`config.mk`:
```
export PLATFORM = asap7
export DESIGN_NAME = collision_scheduler
export DESIGN_NICKNAME = d
export VERILOG_FILES = /design/src/rtl/collision_scheduler.sv
export SDC_FILE = /design/constraint.sdc
export NUM_CORES = 1
export LEC_CHECK = 0
export BUFFER_PORTS_ARGS = -buffer_cell BUFx2_ASAP7_75t_R
export CAP_MARGIN = 40
export CORE_ASPECT_RATIO = 0.75
export CORE_UTILIZATION = 47
export CORNER = TC
export DETAILED_ROUTE_END_ITERATION = 6
export PLACE_DENSITY = 0.76
export SKIP_CTS_REPAIR_TIMING = 1
export SLEW_MARGIN = 20
export SYNTH_ARGS = -nofsm -noshare
export SYNTH_HDL_FRONTEND = slang
export SYNTH_SLANG_ARGS = --single-unit
```
`constraint.sdc`:
```
# times in ps, capacitances in fF
create_clock -name clk -period 220 [get_ports clk]
set_clock_uncertainty 5 [all_clocks]
set_input_delay 0 -clock clk [delete_from_list [all_inputs] [get_ports clk]]
set_output_delay 0 -clock clk [all_outputs]
set_load 5 [all_outputs]
```
`src/rtl/collision_scheduler.sv`:
```
`default_nettype none
// ============================================================================
// Module   : collision_scheduler
// Brief    : Per-frame collision/pocketing scheduler for the white and red balls.
// Revision : 1.0 - initial release
// ============================================================================

module collision_ball #(
    parameter int HOLE_SINK_FRAMES = 16
) (
    input  logic               clk,
    input  logic               resetN,
    input  logic               i_sof,
    input  logic               i_border_req,
    input  logic signed [10:0] i_border_vel_x,
    input  logic signed [10:0] i_border_vel_y,
    input  logic               i_bb_req,
    input  logic signed [10:0] i_bb_vel_x,
    input  logic signed [10:0] i_bb_vel_y,
    input  logic               i_hole_req,
    input  logic [2:0]         i_hole_idx,
    input  logic               i_respawn_req,
    output logic signed [10:0] o_vel_x,
    output logic signed [10:0] o_vel_y,
    output logic               o_vel_load,
    output logic [1:0]         o_state,
    output logic [2:0]         o_hole_num,
    output logic               o_respawn
);
    typedef enum logic [1:0] {
        ST_ACTIVE   = 2'b00,
        ST_SINKING  = 2'b01,
        ST_POCKETED = 2'b10
    } state_t;

    localparam logic [7:0] c_sink_frames = 8'(HOLE_SINK_FRAMES);

    state_t             r_state;
    logic               r_col_pend;
    logic signed [10:0] r_col_x;
    logic signed [10:0] r_col_y;
    logic               r_hole_pend;
    logic [2:0]         r_hole_idx;
    logic [2:0]         r_hole_num;
    logic [7:0]         r_cnt;
    logic signed [10:0] r_vel_x;
    logic signed [10:0] r_vel_y;
    logic               r_vel_load;
    logic               r_respawn;

    logic               w_col_req;
    logic signed [10:0] w_col_x;
    logic signed [10:0] w_col_y;
    logic [7:0]         w_cnt_next;

    // Ball-ball impact takes priority over a simultaneous border bounce.
    assign w_col_req  = i_bb_req | i_border_req;
    assign w_col_x    = i_bb_req ? i_bb_vel_x : i_border_vel_x;
    assign w_col_y    = i_bb_req ? i_bb_vel_y : i_border_vel_y;
    assign w_cnt_next = r_cnt + 8'd1;

    always_ff @(posedge clk) begin
        if (!resetN) begin
            r_state     <= ST_ACTIVE;
            r_col_pend  <= 1'b0;
            r_col_x     <= '0;
            r_col_y     <= '0;
            r_hole_pend <= 1'b0;
            r_hole_idx  <= '0;
            r_hole_num  <= '0;
            r_cnt       <= '0;
            r_vel_x     <= '0;
            r_vel_y     <= '0;
            r_vel_load  <= 1'b0;
            r_respawn   <= 1'b0;
        end else begin
            r_vel_load <= 1'b0;
            r_respawn  <= 1'b0;
            unique case (r_state)
                ST_ACTIVE: begin
                    if (i_sof) begin
                        // Boundary cycle: resolve last frame, then re-arm with this cycle's requests.
                        r_col_pend  <= w_col_req;
                        r_col_x     <= w_col_x;
                        r_col_y     <= w_col_y;
                        r_hole_pend <= i_hole_req;
                        r_hole_idx  <= i_hole_idx;
                        if (r_hole_pend) begin
                            r_state     <= ST_SINKING;
                            r_hole_num  <= r_hole_idx;
                            r_cnt       <= '0;
                            r_vel_load  <= 1'b1;
                            r_vel_x     <= '0;
                            r_vel_y     <= '0;
                            r_col_pend  <= 1'b0;
                            r_hole_pend <= 1'b0;
                        end else if (r_col_pend) begin
                            r_vel_load <= 1'b1;
                            r_vel_x    <= r_col_x;
                            r_vel_y    <= r_col_y;
                        end
                    end else begin
                        if (!r_col_pend && w_col_req) begin
                            r_col_pend <= 1'b1;
                            r_col_x    <= w_col_x;
                            r_col_y    <= w_col_y;
                        end
                        if (!r_hole_pend && i_hole_req) begin
                            r_hole_pend <= 1'b1;
                            r_hole_idx  <= i_hole_idx;
                        end
                    end
                end
                ST_SINKING: begin
                    if (i_sof) begin
                        r_cnt <= w_cnt_next;
                        if (w_cnt_next == c_sink_frames) begin
                            r_state <= ST_POCKETED;
                        end
                    end
                end
                ST_POCKETED: begin
                    if (i_respawn_req) begin
                        r_state   <= ST_ACTIVE;
                        r_respawn <= 1'b1;
                    end
                end
                default: r_state <= ST_ACTIVE;
            endcase
        end
    end

    assign o_vel_x    = r_vel_x;
    assign o_vel_y    = r_vel_y;
    assign o_vel_load = r_vel_load;
    assign o_state    = r_state;
    assign o_hole_num = r_hole_num;
    assign o_respawn  = r_respawn;
endmodule

module collision_scheduler #(
    parameter int HOLE_SINK_FRAMES = 16
) (
    input  logic               clk,
    input  logic               resetN,
    input  logic               startOfFrame,
    input  logic               whiteBorderReq,
    input  logic               redBorderReq,
    input  logic signed [10:0] whiteBorderVelX,
    input  logic signed [10:0] whiteBorderVelY,
    input  logic signed [10:0] redBorderVelX,
    input  logic signed [10:0] redBorderVelY,
    input  logic               ballBallReq,
    input  logic signed [10:0] ballBallWhiteVelX,
    input  logic signed [10:0] ballBallWhiteVelY,
    input  logic signed [10:0] ballBallRedVelX,
    input  logic signed [10:0] ballBallRedVelY,
    input  logic               whiteHoleReq,
    input  logic               redHoleReq,
    input  logic [2:0]         whiteHoleIdx,
    input  logic [2:0]         redHoleIdx,
    input  logic               whiteRespawnReq,
    input  logic               redRespawnReq,
    output logic signed [10:0] whiteVelXOut,
    output logic signed [10:0] whiteVelYOut,
    output logic signed [10:0] redVelXOut,
    output logic signed [10:0] redVelYOut,
    output logic               whiteVelLoad,
    output logic               redVelLoad,
    output logic [1:0]         whiteState,
    output logic [1:0]         redState,
    output logic [2:0]         whiteHoleNum,
    output logic [2:0]         redHoleNum,
    output logic               whiteRespawn,
    output logic               redRespawn
);
    collision_ball #(.HOLE_SINK_FRAMES(HOLE_SINK_FRAMES)) u_white (
        .clk           (clk),
        .resetN        (resetN),
        .i_sof         (startOfFrame),
        .i_border_req  (whiteBorderReq),
        .i_border_vel_x(whiteBorderVelX),
        .i_border_vel_y(whiteBorderVelY),
        .i_bb_req      (ballBallReq),
        .i_bb_vel_x    (ballBallWhiteVelX),
        .i_bb_vel_y    (ballBallWhiteVelY),
        .i_hole_req    (whiteHoleReq),
        .i_hole_idx    (whiteHoleIdx),
        .i_respawn_req (whiteRespawnReq),
        .o_vel_x       (whiteVelXOut),
        .o_vel_y       (whiteVelYOut),
        .o_vel_load    (whiteVelLoad),
        .o_state       (whiteState),
        .o_hole_num    (whiteHoleNum),
        .o_respawn     (whiteRespawn)
    );

    collision_ball #(.HOLE_SINK_FRAMES(HOLE_SINK_FRAMES)) u_red (
        .clk           (clk),
        .resetN        (resetN),
        .i_sof         (startOfFrame),
        .i_border_req  (redBorderReq),
        .i_border_vel_x(redBorderVelX),
        .i_border_vel_y(redBorderVelY),
        .i_bb_req      (ballBallReq),
        .i_bb_vel_x    (ballBallRedVelX),
        .i_bb_vel_y    (ballBallRedVelY),
        .i_hole_req    (redHoleReq),
        .i_hole_idx    (redHoleIdx),
        .i_respawn_req (redRespawnReq),
        .o_vel_x       (redVelXOut),
        .o_vel_y       (redVelYOut),
        .o_vel_load    (redVelLoad),
        .o_state       (redState),
        .o_hole_num    (redHoleNum),
        .o_respawn     (redRespawn)
    );
endmodule

`default_nettype wire

```
`asap7_excerpts/config.mk`:
```
# Excerpt of asap7/config.mk
# A value set with ?= is a default, which the design's own settings replace.
export DONT_USE_CELLS          = *x1p*_ASAP7* *xp*_ASAP7*
export DONT_USE_CELLS          += SDF* ICG*
export PLACE_DENSITY ?= 0.60
export MIN_ROUTING_LAYER       ?= M2
export MIN_CLK_ROUTING_LAYER   ?= M4
export MAX_ROUTING_LAYER       ?= M7
```
`asap7_excerpts/tech.lef`:
```
# Excerpt of asap7/lef/asap7_tech_1x_201209.lef
LAYER M1
  TYPE ROUTING ;
  DIRECTION VERTICAL ;
  PITCH 0.036 ;
  WIDTH 0.018 ;
END M1
LAYER M2
  TYPE ROUTING ;
  DIRECTION HORIZONTAL ;
  WIDTH 0.018 ;
  PITCH 0.045 0.036 ;
END M2
LAYER M3
  TYPE ROUTING ;
  DIRECTION VERTICAL ;
  PITCH 0.036 ;
  WIDTH 0.018 ;
END M3
LAYER M4
  TYPE ROUTING ;
  DIRECTION HORIZONTAL ;
  PITCH 0.048 ;
  WIDTH 0.024 ;
END M4
LAYER M5
  TYPE ROUTING ;
  DIRECTION VERTICAL ;
  PITCH 0.048 ;
  WIDTH 0.024 ;
END M5
LAYER M6
  TYPE ROUTING ;
  DIRECTION HORIZONTAL ;
  PITCH 0.064 ;
  WIDTH 0.032 ;
END M6
LAYER M7
  TYPE ROUTING ;
  DIRECTION VERTICAL ;
  PITCH 0.064 ;
  WIDTH 0.032 ;
  TYPE ROUTING ;
  DIRECTION VERTICAL ;
END M7
# Excerpt of asap7/lef/asap7sc7p5t_28_R_1x_220121a.lef
SITE asap7sc7p5t
  CLASS CORE ;
  SIZE 0.054 BY 0.270 ;
END asap7sc7p5t
```
`asap7_excerpts/setRC.tcl`:
```
# Excerpt of asap7/setRC.tcl
# kohm/um and fF/um, for estimates until the routed wires are extracted.
set_layer_rc -layer M2 -resistance 4.62311E-02 -capacitance 1.84542E-01
set_layer_rc -layer M3 -resistance 3.63251E-02 -capacitance 1.53955E-01
set_layer_rc -layer M4 -resistance 2.03083E-02 -capacitance 1.89434E-01
set_layer_rc -layer M5 -resistance 1.93005E-02 -capacitance 1.71593E-01
set_layer_rc -layer M6 -resistance 1.18619E-02 -capacitance 1.76146E-01
set_layer_rc -layer M7 -resistance 1.25311E-02 -capacitance 1.47030E-01
set_wire_rc -signal -resistance 3.23151E-02 -capacitance 1.73323E-01
set_wire_rc -clock -resistance 5.13971E-02 -capacitance 1.44549E-01
```
`asap7_excerpts/cells.lib`:
```
/* Excerpt of the cell library that the flow read, with its values unchanged. It holds, for a
   selection of cell families, the type with the most instances after synthesis of the first run. It
   also covers part of the worst setup path after layout of the first run. Some of that path's arcs
   have their delay table, with only the index points near the path's slews and loads. Where several
   tables fit an arc's edges, the slowest sets its delay; tables that set no delay on this path are
   left out. All files have the units and conditions of the first. Everything else is left out. */
/* asap7/lib/NLDM/asap7sc7p5t_INVBUF_RVT_TT_nldm_220122.lib.gz */
library (asap7sc7p5t_INVBUF_RVT_TT_nldm_211120) {
  delay_model : table_lookup;
  capacitive_load_unit (1,ff);
  leakage_power_unit : "1pW";
  time_unit : "1ps";
  voltage_unit : "1V";
  input_threshold_pct_fall : 50;
  input_threshold_pct_rise : 50;
  nom_temperature : 25;
  nom_voltage : 0.7;
  output_threshold_pct_fall : 50;
  output_threshold_pct_rise : 50;
  slew_lower_threshold_pct_fall : 10;
  slew_lower_threshold_pct_rise : 10;
  slew_upper_threshold_pct_fall : 90;
  slew_upper_threshold_pct_rise : 90;
  operating_conditions (PVT_0P7V_25C) {
    process : 1;
    temperature : 25;
    voltage : 0.7;
  }
  lu_table_template (delay_template_7x7_x1) {
    variable_1 : input_net_transition;
    variable_2 : total_output_net_capacitance;
  }
  cell (BUFx6f_ASAP7_75t_R) {
    area : 0.1458;
    pin (Y) {
      direction : output;
      function : "A";
      max_capacitance : 184.32;
      timing () {
        related_pin : "A";
        timing_sense : positive_unate;
        timing_type : combinational;
        cell_fall (delay_template_7x7_x1) {
          index_1 ("20, 40");
          index_2 ("5.76, 11.52, 23.04");
          values ( \
            "23.4789, 27.2467, 33.9522", \
            "29.6023, 33.501, 40.2615" \
          );
        }
      }
    }
    pin (A) {
      direction : input;
      capacitance : 1.20287;
    }
  }
  cell (INVx1_ASAP7_75t_R) {
    area : 0.04374;
    leakage_power () {
      value : 51.1588;
    }
    pin (Y) {
      direction : output;
      function : "!A";
      max_capacitance : 46.08;
    }
    pin (A) {
      direction : input;
      capacitance : 0.619928;
    }
  }
}
/* asap7/lib/NLDM/asap7sc7p5t_OA_RVT_TT_nldm_211120.lib.gz */
library (asap7sc7p5t_OA_RVT_TT_nldm_211120) {
  lu_table_template (delay_template_7x7_x1) {
    variable_1 : input_net_transition;
    variable_2 : total_output_net_capacitance;
  }
  cell (OAI21x1_ASAP7_75t_R) {
    area : 0.11664;
    pin (Y) {
      direction : output;
      function : "(!A1 * !A2) + (!B)";
      max_capacitance : 46.08;
      timing () {
        related_pin : "B";
        timing_sense : negative_unate;
        timing_type : combinational;
        when : "(!A1 * A2)";
        cell_fall (delay_template_7x7_x1) {
          index_1 ("5, 10, 20");
          index_2 ("2.88, 5.76");
          values ( \
            "14.5718, 22.8155", \
            "16.1018, 24.424", \
            "19.373, 27.5656" \
          );
        }
      }
    }
    pin (A1) {
      direction : input;
      capacitance : 1.1124;
    }
    pin (A2) {
      direction : input;
      capacitance : 0.952497;
    }
    pin (B) {
      direction : input;
      capacitance : 1.25069;
    }
  }
}
/* asap7/lib/NLDM/asap7sc7p5t_SEQ_RVT_TT_nldm_220123.lib */
library (asap7sc7p5t_SEQ_RVT_TT_nldm_220123) {
  lu_table_template (delay_template_7x7) {
    variable_1 : input_net_transition;
    variable_2 : total_output_net_capacitance;
  }
  cell (DFFHQNx1_ASAP7_75t_R) {
    area : 0.2916;
    leakage_power () {
      value : 229.737;
    }
    pin (QN) {
      direction : output;
      function : "IQN";
      max_capacitance : 46.08;
    }
    pin (CLK) {
      direction : input;
      capacitance : 0.474736;
    }
    pin (D) {
      direction : input;
      capacitance : 0.558822;
    }
    ff (IQN,IQNN) {
      clocked_on : "CLK";
      next_state : "!D";
    }
  }
  cell (DFFHQNx2_ASAP7_75t_R) {
    area : 0.30618;
    pin (QN) {
      direction : output;
      function : "IQN";
      max_capacitance : 92.16;
      timing () {
        related_pin : "CLK";
        timing_sense : non_unate;
        timing_type : rising_edge;
        cell_rise (delay_template_7x7) {
          index_1 ("10, 20");
          index_2 ("2.88, 5.76, 11.52");
          values ( \
            "61.5686, 70.4949, 84.8516", \
            "64.8046, 73.7333, 88.09" \
          );
        }
      }
    }
    pin (CLK) {
      direction : input;
      capacitance : 0.474859;
    }
    pin (D) {
      direction : input;
      capacitance : 0.559029;
    }
    ff (IQN,IQNN) {
      clocked_on : "CLK";
      next_state : "!D";
    }
  }
}
/* asap7/lib/NLDM/asap7sc7p5t_SIMPLE_RVT_TT_nldm_211120.lib.gz */
library (asap7sc7p5t_SIMPLE_RVT_TT_nldm_211120) {
  lu_table_template (delay_template_7x7_x1) {
    variable_1 : input_net_transition;
    variable_2 : total_output_net_capacitance;
  }
  cell (AND2x2_ASAP7_75t_R) {
    area : 0.08748;
    leakage_power () {
      value : 149.786;
    }
    pin (Y) {
      direction : output;
      function : "(A * B)";
      max_capacitance : 92.16;
    }
    pin (A) {
      direction : input;
      capacitance : 0.483326;
    }
    pin (B) {
      direction : input;
      capacitance : 0.526322;
    }
  }
  cell (AND2x4_ASAP7_75t_R) {
    area : 0.1458;
    pin (Y) {
      direction : output;
      function : "(A * B)";
      max_capacitance : 184.32;
      timing () {
        related_pin : "B";
        timing_sense : positive_unate;
        timing_type : combinational;
        cell_rise (delay_template_7x7_x1) {
          index_1 ("10, 20");
          index_2 ("2.88, 5.76");
          values ( \
            "20.1789, 23.7591", \
            "23.3771, 26.9482" \
          );
        }
      }
    }
    pin (A) {
      direction : input;
      capacitance : 1.02282;
    }
    pin (B) {
      direction : input;
      capacitance : 0.986417;
    }
  }
  cell (NAND2x1_ASAP7_75t_R) {
    area : 0.08748;
    pin (Y) {
      direction : output;
      function : "(!A) + (!B)";
      max_capacitance : 46.08;
      timing () {
        related_pin : "B";
        timing_sense : negative_unate;
        timing_type : combinational;
        cell_rise (delay_template_7x7_x1) {
          index_1 ("20, 40, 80");
          index_2 ("0.72, 1.44");
          values ( \
            "13.3084, 16.7799", \
            "17.7759, 22.5123", \
            "24.1527, 30.6965" \
          );
        }
      }
    }
    pin (A) {
      direction : input;
      capacitance : 0.990183;
    }
    pin (B) {
      direction : input;
      capacitance : 0.990331;
    }
  }
}
```
**The excerpt's cells in the synthesized netlist of the first run**

Instances and area:

| library cell | number | area (um^2) |
|---|---|---|
| DFFHQNx1 | 128 | 37.325 |
| AND2x2 | 101 | 8.835 |
| INVx1 | 76 | 3.324 |
| NAND2x1 | 64 | 5.599 |
| BUFx6f | 9 | 1.312 |
| OAI21x1 | 4 | 0.467 |
| types not in the excerpt (25) | 284 | 30.297 |
| total | 666 | 87.159 |

**Cell delays on the worst setup path of the routed design of the first run**

Loads are pin plus wire capacitance. Wire resistance can move a delay away from a plain table lookup.

- Path kind: flip-flop to flip-flop
- Launch clock arrival: 82.8 ps

Arc by arc:

| library cell | timing arc | edge in and out | wire delay to the input (ps) | input slew (ps) | fanout | load (fF) | cell delay (ps) |
|---|---|---|---|---|---|---|---|
| DFFHQNx2 | CLK to QN | rise to rise | 0.0 | 14.5 | 3 | 3.36 | 64.4 |
| BUFx6f | A to Y | rise to rise | 0.3 | 31.1 | 3 | 4.70 | 23.8 |
| AND2x4 | B to Y | rise to rise | 0.6 | 12.3 | 3 | 3.16 | 21.2 |
| OAI21x1 | B to Y | rise to fall | 0.2 | 12.3 | 4 | 4.81 | 21.8 |
| BUFx6f | A to Y | fall to fall | 1.3 | 36.6 | 23 | 20.57 | 34.1 |
| NAND2x1 | B to Y | fall to rise | 8.5 | 41.2 | 1 | 0.71 | 17.9 |
| OA211x2 | B to Y | rise to rise | 0.1 | 18.6 | 1 | 0.59 | 27.8 |

- Arrival: 304.8 ps
- Data required time: 284.9 ps
- Slack: -19.9 ps

==> results of run 1 <==
synthesized netlist by cell type:
| cell type | n |
|---|---|
| OR3x1 | 13 |
| OR5x1 | 3 |
| NAND3x1 | 1 |
| AO21x1 | 56 |
| OA21x2 | 8 |
| OA31x2 | 1 |
| INVx1 | 76 |
| BUFx6f | 9 |
| DFFHQNx1 | 128 |
| AND5x1 | 3 |
| BUFx4f | 1 |
| NOR2x1 | 3 |
| AND2x2 | 101 |
| AO32x1 | 3 |
| AOI21x1 | 3 |
| OAI22x1 | 44 |
| OA22x2 | 1 |
| NAND2x1 | 64 |
| INVx2 | 2 |
| OR4x1 | 6 |
| AND3x1 | 16 |
| OA211x2 | 61 |
| XOR2x2 | 2 |
| BUFx2 | 32 |
| BUFx3 | 6 |
| OR2x2 | 6 |
| AND4x1 | 10 |
| NAND3x2 | 1 |
| AOI221x1 | 1 |
| OAI21x1 | 4 |
| BUFx12f | 1 |
flip-flops by register name, indices dropped and copies added (netlist names), 2 cells and up:
| name | count |
|---|---|
| u_white.o_hole_num | 3 |
| u_red.r_hole_idx | 3 |
| u_red.r_col_y | 11 |
| u_red.r_col_x | 11 |
| u_red.o_state | 2 |
| u_white.r_cnt | 8 |
| u_red.o_vel_y | 11 |
| u_white.r_col_y | 11 |
| u_white.o_state | 2 |
| u_red.o_vel_x | 11 |
| u_white.o_vel_x | 11 |
| u_white.r_col_x | 11 |
| u_white.o_vel_y | 11 |
| u_white.r_hole_idx | 3 |
| u_red.o_hole_num | 3 |
| u_red.r_cnt | 8 |
worst max-delay path by stage:
stage,start,to,slack [ps],cells past startpoint
5_1_grt,u_white.o_state[0],u_white.o_vel_x[1],-22,6
3_5_place_dp,u_red.o_state[1],u_red.r_col_x[2],-21,6
2_1_floorplan,u_white.r_cnt[0],u_white.o_state[1],-14,5
4_1_cts,u_white.o_state[1],whiteState[1],-47,4
3_3_place_gp,u_red.o_state[1],u_red.r_col_x[3],-16,6
6_report,u_white.o_state[0],u_white.r_col_y[1],-20,6
power by group through the flow:
stage	Sequential, mW	Combinational, mW	Clock [mW]
2_1_floorplan	0.807	0.236	0
3_3_place_gp	0.810	0.292	0
3_5_place_dp	0.811	0.297	0
4_1_cts	0.791	0.298	0.861
5_1_grt	0.793	0.397	0.887
6_report	0.792	0.382	0.860
worst max-delay path: stages, from the launching register on:
cell,delay [ps]
DFFHQNx2,64
BUFx6f,24
AND2x4,21
OAI21x1,22
BUFx6f,34
NAND2x1,18
OA211x2,28
metal layers:
metal | global-route usage, % | share of wire (%)
M2 | 21.7 | 37
M3 | 16.8 | 49
M4 | 3.05 | 8.7
M5 | 3.70 | 5.0
M6 | 0 | 0
M7 | 0 | 0
final cells by class:
type / instances / area (um2) / share of cell area (%)
Inverter: 78 / 3.48 / 2.78
Multi-Input combinational cell: 411 / 42.7 / 34.1
Clock buffer: 25 / 5.67 / 4.52
Tap cell: 86 / 2.51 / 2.00
Sequential cell: 128 / 37.4 / 29.8
Timing Repair Buffer: 417 / 33.0 / 26.3
Clock inverter: 7 / 0.612 / 0.488
kinds of logic (layout without fill, tap and decap cells):
| logic type | count (synthesis) | after routing | synth area share [%] |
|---|---|---|---|
| simple gates | 227 | 227 | 23.6 |
| flops | 128 | 128 | 42.8 |
| buf+inv | 127 | 527 | 9.17 |
| xor+xnor | 2 | 2 | 0.368 |
| compound gates | 182 | 182 | 24.1 |
stage by stage:
stage          utilization [%]  area (um2)  setup slack [ps]  cells
2_1_floorplan                -        88.4             -14.4    666
3_5_place_dp              56.3         102             -21.4    913
6_report                  69.0         125             -19.9   1152
4_1_cts                   59.8         109             -47.0    945
3_3_place_gp              56.3         102             -15.7    913
5_1_grt                   69.0         125             -22.0   1152
==> run metrics, run 1 <==
Die Wd=roughly 18 um; GR Overflow Total=0; drt drc=0; flops & latches, synth=between 100 and 150; Seq/Total Area, Yosys=between 40 and 50%; commonest non-fill, non-tap cell in the layout=BUFx2; PnR Total Power=2.03 mW; syn nets=slightly below 800; CTS buffer count=17; status=finished, violations left; WL per Instance=~1.9 um; Worst R2R Path Depth=6; global-route wire length before repair=slightly below 3000 um; area grow syn2layout=43.9%; Final Hold Fails=29; Int Pwr=1.52 mW; post-synth top area cell=DFFHQNx1; RSZ-0062 raised after global routing=yes; Final WS setup=-19.9 ps; share of post-route cells with drive strength above 1=between 60% and 70%; Max clock buf depth=2; root buffer cell=BUFx4; clock share of power=between 40 and 50%; Hold/Removal Path Class=in2reg; M4 WL=about 190 um; number of global-route vias before repair=around 6400; most frequent cells in the layout=BUFx2 (353), DFFHQNx1 (124), AND2x2 (98), INVx1 (75), OA211x2 (61); Initial Util=a little under half; DP Wirelength=approximately 1400 um; worst slew pin tran=slightly above 80 ps; worst skew pair latency=roughly 84 ps; Ys Warns=1; Max Slew Vio Count=0; combinational fraction of design power=about a fifth; I/O Buffers=~160; core area=about 180 um2; switching share of power=approximately 25%; CTS tree=done; DRT iter0 DRCs=roughly 110; fin crit share=109%; GRT Total Usage=under 10%; Worst Hold Margin=-4.93 ps; CP Launch Type=flip-flop; max frequency=4170 MHz; die area=approximately 240 um2; DR WL M3=roughly 1100 um; WHS Endpoint=u_white.r_col_y[8]; R2R Path End=u_white.r_col_y[1]; Filler cells=between 800 and 900; ranking of synthesized cells by area=DFFHQNx1 (43%), AND2x2 (10%), OA211x2 (8.2%); Hold Crit Start=ballBallWhiteVelY[8]; H-tree lvl count=4; Seq pwr share=between 30% and 40%; Final setup violation count=103; maximum VDD drop=between 8 and 9 mV; post-route ant nets=0; post-DR vias/cell=~6.6; TNS Setup=-1168 ps; share of the synthesized area in the top cell type=between 40% and 50%; WL M2=roughly 810 um; P_leak=125 nW; num rows=between 40 and 50; final-stage net count=around 1200; synth unique cells=31; largest net degree at the start of global routing=47; Slew HR=between 70% and 80%; Required @ worst endpoint=~280 ps; Worst Setup End Kind=flip-flop; failing checks=negative hold slack, negative setup slack; wirelength, routed=2200 um; Max Cap Viol=0; Worst-path clk slew=around 15 ps; total clock sinks=about 130; detailed-route via count=7642; Min-Delay Path Depth=5; final critical-path required period=~240 ps; post-synthesis cell count=approximately 670; Arr. time, crit path=around 300 ps; CP Max Fanout=23; antenna cells=0; chip height=approximately 14 um; mean area per synthesized cell=around 0.13 um2; R2R Setup Slk=-20 ps; kind of critical path=reg2reg; Synth Cell Area=slightly below 90 um2; io pins=between 150 and 200; TritonRoute pass-1 iters=4; GPL Wtd Cong=~0.57; Net Sw Power=about 0.5 mW; reg-to-reg startpoint=u_white.o_state[0]; Pwr per Cell Area=16200 nW/um2
No activity file was read; power rests on OpenSTA's default activity.
==> run 2, diff against run 1 <==
--- a/config.mk
+++ b/config.mk
@@ -11,7 +11,7 @@
 export CORE_UTILIZATION = 47
 export CORNER = TC
 export DETAILED_ROUTE_END_ITERATION = 6
-export PLACE_DENSITY = 0.76
+export PLACE_DENSITY = 0.75
 export SKIP_CTS_REPAIR_TIMING = 1
 export SLEW_MARGIN = 20
 export SYNTH_ARGS = -nofsm -noshare
==> run metrics, run 2 (synthesized netlist as in run 1, its figures left out) <==
CP Launch Type=flip-flop; max frequency=4030 MHz (-3.2%); CTS tree=done; DP Wirelength=1340 um (-3.0%); reg-to-reg startpoint=u_red.o_state[0]; Max stage delay on crit path=71 ps (+7 ps); DP Worst Slack=-18.2 ps (+3.16 ps); Slew HR=73.8% (-0.27 points); chip height=13.8 um (unchanged); Max clock buf depth=2 (unchanged); status=finished, violations left; CP bufs+invs=3 (+1); Hold/Removal Path Class=in2reg; Worst Setup End Kind=flip-flop; global-route wire length before repair=2950 um (-0.54%); CP Launch Point=u_red.o_state[0]; RSZ-0062 raised after global routing=yes; fin crit share=113% (+3.6 points); GPL Wtd Cong=0.550 (-2.9%); Final setup violation count=116 (+13%); Required @ worst endpoint=285 ps (about the same); core area=182 um2 (unchanged); Cell Chain, Critical Path=BUFx6f -> NAND3x2 -> BUFx3 -> AOI21x1 -> BUFx6f -> OAI22x1 -> AND2x2; root buffer cell=BUFx4; CP Max Fanout=16 (-30%); final-stage net count=1169 (+1.0%); GR Overflow Total=0 (unchanged); Max Cap Viol=0 (unchanged); CTS buffer count=17 (unchanged); Worst-path clk slew=15 ps (about the same); wirelength, routed=2190 um (-0.32%); Arr. time, crit path=313 ps (+8 ps); failing checks=negative hold slack, negative setup slack; WL per Instance=1.88 um (-1.3%); Slowest cell on crit path=DFFHQNx2; detailed-route via count=7667 (+0.33%); Worst Hold Margin=-5.13 ps (-0.203 ps); P_leak=128 nW (+2.0%); Crit path max-delay family=buffers and inverters; Die Wd=17.7 um (unchanged); Hold Crit Start=ballBallWhiteVelY[6]; Initial Util=47.9% (unchanged); largest net degree at the start of global routing=46 (-2.1%); commonest non-fill, non-tap cell in the layout=BUFx2; share of post-route cells with drive strength above 1=61.0% (+0.34 points); I/O Buffers=161 (unchanged); kind of critical path=reg2reg; maximum VDD drop=9.49 mV (+9.7%); Pwr per Cell Area=15700 nW/um2 (-3.1%); post-route ant nets=0 (unchanged); Max Slew Vio Count=0 (unchanged); H-tree lvl count=4 (unchanged); worst skew pair latency=84 ps (about the same); die area=244 um2 (unchanged); Final WS setup=-27.9 ps (-8.01 ps); Worst path most repeated cell=BUFx6f; number of global-route vias before repair=6429 (+0.94%); total clock sinks=128 (unchanged); final critical-path required period=248 ps (+8.01 ps); io pins=162 (unchanged); TritonRoute pass-1 iters=4 (unchanged); Final Hold Fails=31 (+6.9%); most frequent cells in the layout=BUFx2 (351), DFFHQNx1 (125), AND2x2 (99), INVx1 (74), OA211x2 (61); num rows=43 (unchanged); worst slew pin tran=84.0 ps (+0.878 ps); post-DR vias/cell=6.59 (-0.71%); GRT Total Usage=9.08% (-0.13 points); area grow syn2layout=45.5%; drt drc=0 (unchanged); antenna cells=0 (unchanged); DRT iter0 DRCs=120 (+5.3%)
[run 2: path summary, 6_finish.rpt]
path                            cells past startpoint            endpoint  slack (ps)
worst max register to register                      7    u_red.o_vel_y[3]         -28
worst max-delay path                                7    u_red.o_vel_y[3]         -28
worst min-delay path                                5  u_white.r_col_y[6]          -5
worst min register to register                      2  u_white.o_vel_x[0]          63
[run 2: layout make-up]
type | instances | area (um2)
Clock buffer | 21 | 4.80
Multi-Input combinational cell | 411 | 42.6
Clock inverter | 11 | 1.27
Sequential cell | 128 | 37.4
Tap cell | 86 | 2.51
Inverter | 78 | 3.56
Fill cell | 813 | 55.0
Timing Repair Buffer | 429 | 34.7
[run 2: where the power goes]
group	switching [mW]	internal, mW	leakage, nW	total, mW
combinational	0.175	0.218	90.3	0.393
sequential	0.0378	0.752	28.7	0.790
clock	0.319	0.489	8.61	0.809
total	0.532	1.46	128	1.99
[run 2: worst reg2reg max path, stage delays in order (launching register included)]
cell	delay (ps)
DFFHQNx2	71
BUFx6f	27
NAND3x2	14
BUFx3	24
AOI21x1	12
BUFx6f	31
OAI22x1	26
AND2x2	24
[run 2: per-layer routing]
layer	up-vias	share of wire (%)	GRT usage, %	wire, um
M7	-	0	0	0
M6	0	0	0	0
M5	0	5.2	3.37	113
M4	120	8.6	3.62	189
M3	475	49	17.2	1080
M2	4016	37	20.5	809
M1	3056	-	-	-
[run 2: per-stage QoR]
stage / utilization [%] / cell area [um2] / instances / total power, mW / setup TNS, ps
after global placement: 56.6 / 103 / 919 / 1.11 / -584
after CTS: 59.9 / 109 / 951 / 1.91 / -1116
after floorplan: - / 88.4 / 666 / 1.04 / -614
after global routing: 69.7 / 127 / 1164 / 2.04 / -2602
after detailed placement: 56.6 / 103 / 919 / 1.11 / -884
final: 69.7 / 127 / 1164 / 1.99 / -1906
